### src/rtl/rr_arbiter_beats.sv
// Round-robin N:1 beat arbiter with packet locking on last_in and a registered,
// full-throughput output stage that carries data, last and the source index.
module rr_arbiter_beats #(
    parameter int DATA_WD = 8,
    parameter int N       = 4,
    parameter int ID_WD   = $clog2(N)
) (
    input  logic                 clk,
    input  logic                 rst_n,
    input  logic [N-1:0]         valid_in,
    input  logic [N*DATA_WD-1:0] data_in,
    input  logic [N-1:0]         last_in,
    output logic [N-1:0]         ready_in,
    output logic                 valid_out,
    output logic [DATA_WD-1:0]   data_out,
    output logic                 last_out,
    output logic [ID_WD-1:0]     id_out,
    input  logic                 ready_out
);

    // Handshake: a beat moves on any rising edge where valid and ready are both
    // high on the same port. The output stage accepts a new beat whenever it is
    // empty or its current beat leaves in the same cycle.

    typedef enum logic {
        ST_OPEN   = 1'b0,
        ST_LOCKED = 1'b1
    } lock_state_e;

    lock_state_e          state_q, state_d;
    logic [ID_WD-1:0]     ptr_q, ptr_d;
    logic [ID_WD-1:0]     owner_q, owner_d;
    logic                 valid_q, valid_d;
    logic [DATA_WD-1:0]   data_q, data_d;
    logic                 last_q, last_d;
    logic [ID_WD-1:0]     id_q, id_d;

    logic                 slot_free;
    logic                 sel_found;
    logic [ID_WD-1:0]     sel;
    logic                 in_fire;
    logic [DATA_WD-1:0]   sel_data;
    logic                 sel_last;

    // State register: lock FSM, priority pointer and the output stage.
    always_ff @(posedge clk or negedge rst_n) begin
        if (!rst_n) begin
            state_q <= ST_OPEN;
            ptr_q   <= '0;
            owner_q <= '0;
            valid_q <= 1'b0;
            data_q  <= '0;
            last_q  <= 1'b0;
            id_q    <= '0;
        end else begin
            state_q <= state_d;
            ptr_q   <= ptr_d;
            owner_q <= owner_d;
            valid_q <= valid_d;
            data_q  <= data_d;
            last_q  <= last_d;
            id_q    <= id_d;
        end
    end

    // Output logic: grant selection and the per-requester ready vector.
    always_comb begin : output_comb
        sel_found = 1'b0;
        sel       = '0;
        if (state_q == ST_LOCKED) begin
            sel_found = 1'b1;
            sel       = owner_q;
        end else begin
            // Two passes give the rotating scan ptr..N-1 then 0..ptr-1.
            for (int i = 0; i < N; i++) begin
                if (!sel_found && valid_in[i] && (ID_WD'(i) >= ptr_q)) begin
                    sel_found = 1'b1;
                    sel       = ID_WD'(i);
                end
            end
            for (int i = 0; i < N; i++) begin
                if (!sel_found && valid_in[i] && (ID_WD'(i) < ptr_q)) begin
                    sel_found = 1'b1;
                    sel       = ID_WD'(i);
                end
            end
        end

        slot_free = !valid_q || ready_out;

        ready_in = '0;
        sel_data = '0;
        sel_last = 1'b0;
        for (int i = 0; i < N; i++) begin
            ready_in[i] = rst_n && slot_free && sel_found && (ID_WD'(i) == sel);
            if (ID_WD'(i) == sel) begin
                sel_data = data_in[i*DATA_WD +: DATA_WD];
                sel_last = last_in[i];
            end
        end

        in_fire = |(valid_in & ready_in);
    end

    // Next-state logic: load on input fire, otherwise drain on output fire.
    always_comb begin : next_state_comb
        state_d = state_q;
        ptr_d   = ptr_q;
        owner_d = owner_q;
        valid_d = valid_q;
        data_d  = data_q;
        last_d  = last_q;
        id_d    = id_q;

        if (in_fire) begin
            valid_d = 1'b1;
            data_d  = sel_data;
            last_d  = sel_last;
            id_d    = sel;
            if (sel_last) begin
                state_d = ST_OPEN;
                ptr_d   = (sel == ID_WD'(N - 1)) ? '0 : sel + ID_WD'(1);
            end else begin
                state_d = ST_LOCKED;
                owner_d = sel;
            end
        end else if (valid_q && ready_out) begin
            valid_d = 1'b0;
        end
    end

    assign valid_out = valid_q;
    assign data_out  = data_q;
    assign last_out  = last_q;
    assign id_out    = id_q;

endmodule

### config.mk
export PLATFORM = ihp-sg13g2
export DESIGN_NAME = rr_arbiter_beats
export DESIGN_NICKNAME = d
export VERILOG_FILES = /design/src/rtl/rr_arbiter_beats.sv
export SDC_FILE = /design/constraint.sdc
export NUM_CORES = 1
export LEC_CHECK = 0
export BUFFER_PORTS_ARGS = -buffer_cell sg13g2_buf_2
export CAP_MARGIN = 0
export CORE_MARGIN = 25
export CORE_UTILIZATION = 49
export CTS_CLUSTER_SIZE = 7
export DETAILED_ROUTE_END_ITERATION = 12
export PLACE_DENSITY = 0.91
export SKIP_LAST_GASP = 1
export SLEW_MARGIN = 10
export SYNTH_ARGS = -nofsm -noshare
export SYNTH_HDL_FRONTEND = slang
export SYNTH_SLANG_ARGS = --single-unit
### constraint.sdc
create_clock -name clk -period 2.1 [get_ports clk]
set_clock_uncertainty 0.2 [all_clocks]
set_input_delay 0 -clock clk [delete_from_list [all_inputs] [get_ports clk]]
set_output_delay 0 -clock clk [all_outputs]
set_load 0.02 [all_outputs]
==> results.txt, run 1 <==
Crit end category: register
Initial antenna violation count: 0
Later-pin clock latency in the skew report: 210 ps
Port-buffer cells: 58
Detailed-route DRC error count: 0
Hold Path Class: primary input to register
Max Root-Sink Buffers: 2
Peak supply drop: 4110 µV
Crit-path max FO: 8
Number of detailed-route iterations in the first pass: 5
Synth warnings: 1
I/O pin count: 59
Starting DRT DRC Count: 168
Post-synth design cell area: 2110 µm²
Placed Area: 2600 µm²
Remaining antenna violation count: 0
Worst-margin pin slew: 348 ps
Mapped Avg Cell Area: 19.7 µm²
Final hold vios: 0
Yosys reg bits: 17
Syn nets: 150
Fraction of layout cells with a size suffix above 1: 34.8%
Rows: 16
Worst path required time: 1980 ps
Max Fclk: 0.492 GHz
Setup Crit Path Kind: register to register
Num CTS Buffers: 5
Dominant cell type by area after synthesis: dfrbpq_1
Max-fanout violation count: 0
Status: completed
Design area: 3090 µm²
Final core occ: 78.9%
H-tree depth: 2
CP Launch Type: register
Vias in the first global route: 1229
Fin crit share: 96.7%
Top-area cell type share of the netlist area: 39.4%
Vias: 1383
Largest net degree at the start of global routing: 9
Finished Layout Cells: 204
GPL Wtd Cong: 0.522
Clk Tree Root Cell: buf_2
Seq/Total Area, Yosys: 39.4%
Slew HR: 86.1%
Min cycle time layout: 2030 ps
Post-synth top flop: dfrbpq_1
Clk sinks: 17
First-pass GRT wire length: 10.3 mm
Initial Util: 53.9%
Die H: 116 µm
All-Layer GR Usage: 7.29%
Tap Count: 0
Cells after Synth: 107
Dpl hpwl: 4.92 mm
Setup Slack @ Placement: 196 ps
Syn-to-layout area delta: 46.4%
Die W: 116 µm
Clk slew on worst S/H paths: 70 ps
Leakage: 83.2 nW
DR WL/cell: 37.5 µm
Final Worst Setup Slack: 68.7 ps
Placed Cells: 166
Fillers: 142
# setup viols final: 0
Fin Setup TNS: 0 ps
Final Slew Violations: 0
WHS: 10.1 ps
Vias per inst: 6.78
Number of diodes: 0
Final net count: 246
Arr. time, crit path: 1910 ps
Power Density: 684 nW/µm²
Die area: 13400 µm²
Final Power: 2.12 mW
Synth unique cells: 27
Grt ovf: 0
Core footprint: 3920 µm²
Area contributors post-synth: dfrbpq_1, mux4_1, mux2_1, o21ai_1, nand2_1
TritonCTS clock tree: done
Routed wire length: 7.65 mm
Max cap viols: 0
[state kept, by name (all words and copies together) (netlist names)]
signal	cells
data_out	8
id_out	2
last_out	1
owner_q	2
ptr_q	2
state_q	1
valid_out	1
[cell type report]
class,count,area [µm²],share of cell area (%)
clock buffer,5,45.4,1.47
multi-input combinational,77,1150,37.2
sequential,17,833,26.9
timing repair buffer,95,1010,32.6
inverter,7,38.1,1.23
clock inverter,3,16.3,0.528
[cells in the mapped netlist, types with 2 or more instances]
cell	instances
nand3_1	2
buf_8	2
and2_1	2
buf_4	2
dfrbpq_1	17
mux2_1	18
mux4_1	9
nor3_1	2
a21oi_1	3
nor2_1	6
buf_2	2
nand4_1	2
nor2b_1	2
o21ai_1	7
nand2b_1	4
nand3b_1	2
inv_1	7
nand2_1	8
a221oi_1	2
[report_power, final]
group          switching (mW)  internal (mW)  total, mW
registers              0.0890          0.668      0.757
clock network          0.0866         0.0518      0.138
logic                   0.543          0.678       1.22
total                   0.719           1.40       2.12
[routing by layer]
layer / track usage [%] / up-vias / routed length, µm
Metal5: 0 / - / 0
Metal4: 0.508 / 0 / 1040
Metal3: 7.49 / 138 / 2230
Metal2: 23.2 / 640 / 4380
Metal1: - / 605 / -
[repair_timing]
| action | in CTS | in global routing |
|---|---|---|
| setup buffers | 0 | 7 |
| gates resized for setup | 0 | 3 |
| hold buffers | 22 | 1 |
| setup endpoints to repair | 0 | 7 |
| endpoints found under the hold margin | 12 | 1 |
[worst max-delay path, cell delays in order (launching register included)]
cell           delay, ps
dfrbpq_1             250
mux2_1               170
nand2_2               60
a221oi_1             250
or2_2                180
buf_2                120
mux4_1               170
dlygate4sd3_1        400
mux2_1               120
[placed cells by master (no fill, tap or decap)]
cell,instances
and2_1,2
a21oi_1,3
mux2_1,17
nand3b_1,2
a22oi_1,1
nand4_1,2
nand3_1,2
nand2_2,1
mux2_2,1
nor2b_1,2
nor2_1,6
nor3_1,2
and3_1,1
nor3_2,1
dfrbpq_1,17
or2_2,1
and4_1,1
xnor2_1,1
buf_2,66
nor2_2,1
dlygate4sd3_1,23
o21ai_1,7
a221oi_1,2
buf_1,11
mux4_1,9
nand2b_1,4
inv_1,10
nand2_1,8
[worst paths after layout]
kind                                       startpoint                 endpoint  slack (ps)  depth (start not counted)
max in group asynchronous                       rst_n     ptr_q[1]$_DFFE_PN0P_         940                          4
worst max register to register   ptr_q[1]$_DFFE_PN0P_  data_out[1]$_DFFE_PN0P_          70                          8
worst min register to register  id_out[1]$_DFFE_PN0P_    id_out[1]$_DFFE_PN0P_         120                          2
worst max-delay path             ptr_q[1]$_DFFE_PN0P_  data_out[1]$_DFFE_PN0P_          70                          8
worst min-delay path                       data_in[2]  data_out[2]$_DFFE_PN0P_          10                          3
min in group asynchronous                       rst_n  data_out[3]$_DFFE_PN0P_         190                          2
[logic make-up after synthesis]
| kind of cell | share of synthesized area, % |
|---|---|
| mux | 31.7 |
| flops | 39.4 |
| buf+inv | 6.27 |
| simple gates | 15.7 |
| compound gates | 6.18 |
| xor+xnor | 0.687 |
No activity file was read; power rests on OpenSTA's default activity.
==> inputs of run 2 (changes only) <==
Settings changed: ABC_AREA set to 1, GPL_ROUTABILITY_DRIVEN set to 0, PLACE_DENSITY 0.91 to 0.9.
==> run 2 against run 1 <==
Clock-buffer cell count unchanged. Largest power group unchanged. Clock power hardly changed. Core utilization rose by 1.6 points. Critical path depth rose by 5. Via count is 23% higher. Flip-flop and latch count stayed put.
==> results.txt, run 2 <==
Most frequent cells in the layout: buf_2, dlygate4sd3_1, nand2_1
Final Slew Violations: 0 (unchanged)
CP top delay family: buffers and inverters
Logic gate share of total power: 60.6% (+2.9 points)
Max Root-Sink Buffers: 2 (unchanged)
Worst path required time: 1960 ps (-20 ps)
Min cycle time layout: 2070 ps (+42.9 ps)
Fillers: 152 (+7.0%)
Remaining antenna violation count: 0 (unchanged)
Clock share of power: 6.3% (-0.2 points)
Detailed-route DRC error count: 0 (unchanged)
Number of diodes: 0 (unchanged)
Clk Tree Root Cell: buf_2
Starting DRT DRC Count: 212 (+26%)
RSZ-0062 raised after global routing: yes
Max-fanout violation count: 0 (unchanged)
Dominant cell type by area after synthesis: dfrbpq_1
First-pass GRT wire length: 11.7 mm (+14%)
Post-synth top flop: dfrbpq_1
Die W: 116 µm (+0.49%)
Top-count cell post-synth: nand2_1
Status: completed
Area contributors post-synth: dfrbpq_1, nand2_1, nor2_2, nand2_2, a22oi_1
Commonest non-fill, non-tap cell in the layout: buf_2
Startpoint of the worst hold path: last_in[0]
Grt ovf: 0 (unchanged)
Max cap viols: 0 (unchanged)
Most frequent cell on the critical path: nand2_1
Num CTS Buffers: 5 (unchanged)
Core footprint: 4230 µm² (+7.8%)
Dpl hpwl: 4.67 mm (-5.1%)
Syn-to-layout area delta: 58.4%
Vias: 1697 (+23%)
H-tree depth: 2 (unchanged)
Hold Crit Endpoint: state_q$_DFFE_PN0P_
Tap Count: 0 (unchanged)
All-Layer GR Usage: 7.97% (+0.68 points)
Post-synth design cell area: 2150 µm² (+1.7%)
Crit-path max FO: 8 (unchanged)
Cells on worst reg2reg path: 13 (+5)
Worst-margin pin slew: 257 ps (-90.3 ps)
Seq/Total Area, Yosys: 38.8% (-0.66 points)
Fraction of layout cells with a size suffix above 1: 38.4% (+3.6 points)
Rows: 17 (+1)
Routed wire length: 8.17 mm (+6.8%)
CP Launch Type: register
Reg2reg start: ptr_q[1]$_DFFE_PN0P_
Switching power share of the total: 39.7% (+5.7 points)
Number of detailed-route iterations in the first pass: 4 (-1)
Leakage: 89.1 nW (+7.0%)
Setup Crit Path Kind: register to register
Reg2Reg Capture Point: data_out[1]$_DFFE_PN0P_
# setup viols final: 0 (unchanged)
Clk slew on worst S/H paths: 80 ps (about the same)
Internal Power: 1.33 mW (-5.2%)
CP max-delay cell: dlygate4sd3_1
Initial Util: 50.8% (-3.1 points)
Vias in the first global route: 1551 (+26%)
Max Fclk: 0.482 GHz (-2.1%)
Yosys reg bits: 17 (unchanged)
Synth unique cells: 20 (-26%)
Final core occ: 80.5% (+1.6 points)
Psw: 0.871 mW (+21%)
Largest net degree at the start of global routing: 9 (unchanged)
Die H: 116 µm (+0.49%)
Cells after Synth: 162 (+51%)
Final net count: 318 (+29%)
Synth cell count leaders: nand2_1, inv_1, dfrbpq_1, nor2_2
Later-pin clock latency in the skew report: 200 ps (about the same)
Clk sinks: 17 (unchanged)
Sequential power share: 33.2% (-2.6 points)
Crit-path max cell delay: 420 ps (+20 ps)
Hold Path Class: primary input to register
Synth warnings: 1 (unchanged)
Final hold vios: 0 (unchanged)
Die area: 13500 µm² (+0.98%)
DR WL/cell: 29.6 µm (-21%)
Port-buffer cells: 58 (unchanged)
Mapped Avg Cell Area: 13.3 µm² (-33%)
Final Worst Setup Slack: 25.8 ps (-42.9 ps)
Number of flip-flops in the largest register: 8 (unchanged)
Top-area cell type share of the netlist area: 38.8% (-0.66 points)
I/O pin count: 59 (unchanged)
TritonCTS clock tree: done
Crit end category: register
Syn nets: 205 (+37%)
Slew HR: 89.7% (+3.6 points)
Arr. time, crit path: 1940 ps (+30 ps)
Worst path bufs/invs: 4 (+2)
Peak supply drop: 5570 µV (+35%)
Hold Crit Depth: 6 (+3)
Setup Slack @ Placement: 313 ps (+118 ps)
Initial antenna violation count: 0 (unchanged)
Fin crit share: 98.8% (+2.0 points)
Cells along the critical path: buf_1, nor3_2, inv_1, nand2_1, nand2_1, nand2_1, nand2_2, nor2_2, buf_4, a22oi_1, dlygate4sd3_1, and2_1, a21oi_2
Power Density: 646 nW/µm² (-5.7%)
Reg2Reg Setup Slack: 30 ps (-40 ps)
Vias per inst: 6.15 (-9.3%)
run 2: how the worst max path moves through the flow:
stage	depth (start not counted)	endpoint	slack, ps	startpoint
after floorplan	13	data_out[3]$_DFFE_PN0P_	630	ptr_q[1]$_DFFE_PN0P_
after global placement	14	data_out[6]$_DFFE_PN0P_	390	ptr_q[1]$_DFFE_PN0P_
after detailed placement	14	data_out[6]$_DFFE_PN0P_	310	ptr_q[1]$_DFFE_PN0P_
after CTS	12	data_out[2]$_DFFE_PN0P_	80	ptr_q[1]$_DFFE_PN0P_
after global routing	13	data_out[1]$_DFFE_PN0P_	-70	ptr_q[1]$_DFFE_PN0P_
final	13	data_out[1]$_DFFE_PN0P_	30	ptr_q[1]$_DFFE_PN0P_
run 2: through the flow:
stage	setup TNS [ps]	instances	hold WS, ps	power (mW)	cell area, µm²
after detailed placement	0	227	-14.6	1.65	2690
final	0	276	3.72	2.20	3400
after global placement	0	227	-14.3	1.64	2690
after global routing	-341	276	24.3	2.32	3400
after CTS	0	271	26.9	2.04	3340
after floorplan	0	162	-103	1.40	2150
run 2: worst register-to-register path, stage by stage (launching register included):
cell	delay, ps
dfrbpq_2	230
buf_1	90
nor3_2	120
inv_1	70
nand2_1	70
nand2_1	80
nand2_1	60
nand2_2	100
nor2_2	130
buf_4	160
a22oi_1	80
dlygate4sd3_1	420
and2_1	90
a21oi_2	50
run 2: power by group through the flow:
stage | logic (mW) | registers (mW) | clock network (mW)
floorplan | 0.619 | 0.777 | 0
global placement | 0.914 | 0.722 | 0
detailed placement | 0.927 | 0.726 | 0
CTS | 1.19 | 0.719 | 0.129
global route | 1.43 | 0.738 | 0.153
finish | 1.33 | 0.728 | 0.138
run 2: routing by layer:
layer   routed length, µm  vias to the layer above  share of wire [%]  global-route usage, %
Metal5                 27                        -               0.33                      0
Metal4               1430                        2                 18                   3.84
Metal3               2300                      171                 28                   7.51
Metal2               4410                      755                 54                   23.0
Metal1                  -                      769                  -                      -
run 2: cell type report:
class	count	area, µm²	area share, %
clock buffers	5	45.4	1.33
inverters	19	111	3.25
flip-flops and latches	17	835	24.5
multi-input cells	123	1170	34.3
repair buffers	109	1230	36.1
clock inverters	3	16.3	0.480
run 2: what timing repair did:
action                                  in CTS  in global routing
setup buffers                                0                  6
gates resized for setup                      0                 10
hold buffers                                36                  0
endpoints found under the setup margin       0                 11
hold endpoints to repair                    15                  0
run 2: kinds of logic (layout without fill, tap and decap cells):
family | Yosys count | in the layout | share of synthesized area (%)
simple gates | 94 | 94 | 38.4
buf+inv | 22 | 136 | 7.69
compound gates | 29 | 29 | 15.2
flops | 17 | 17 | 38.8
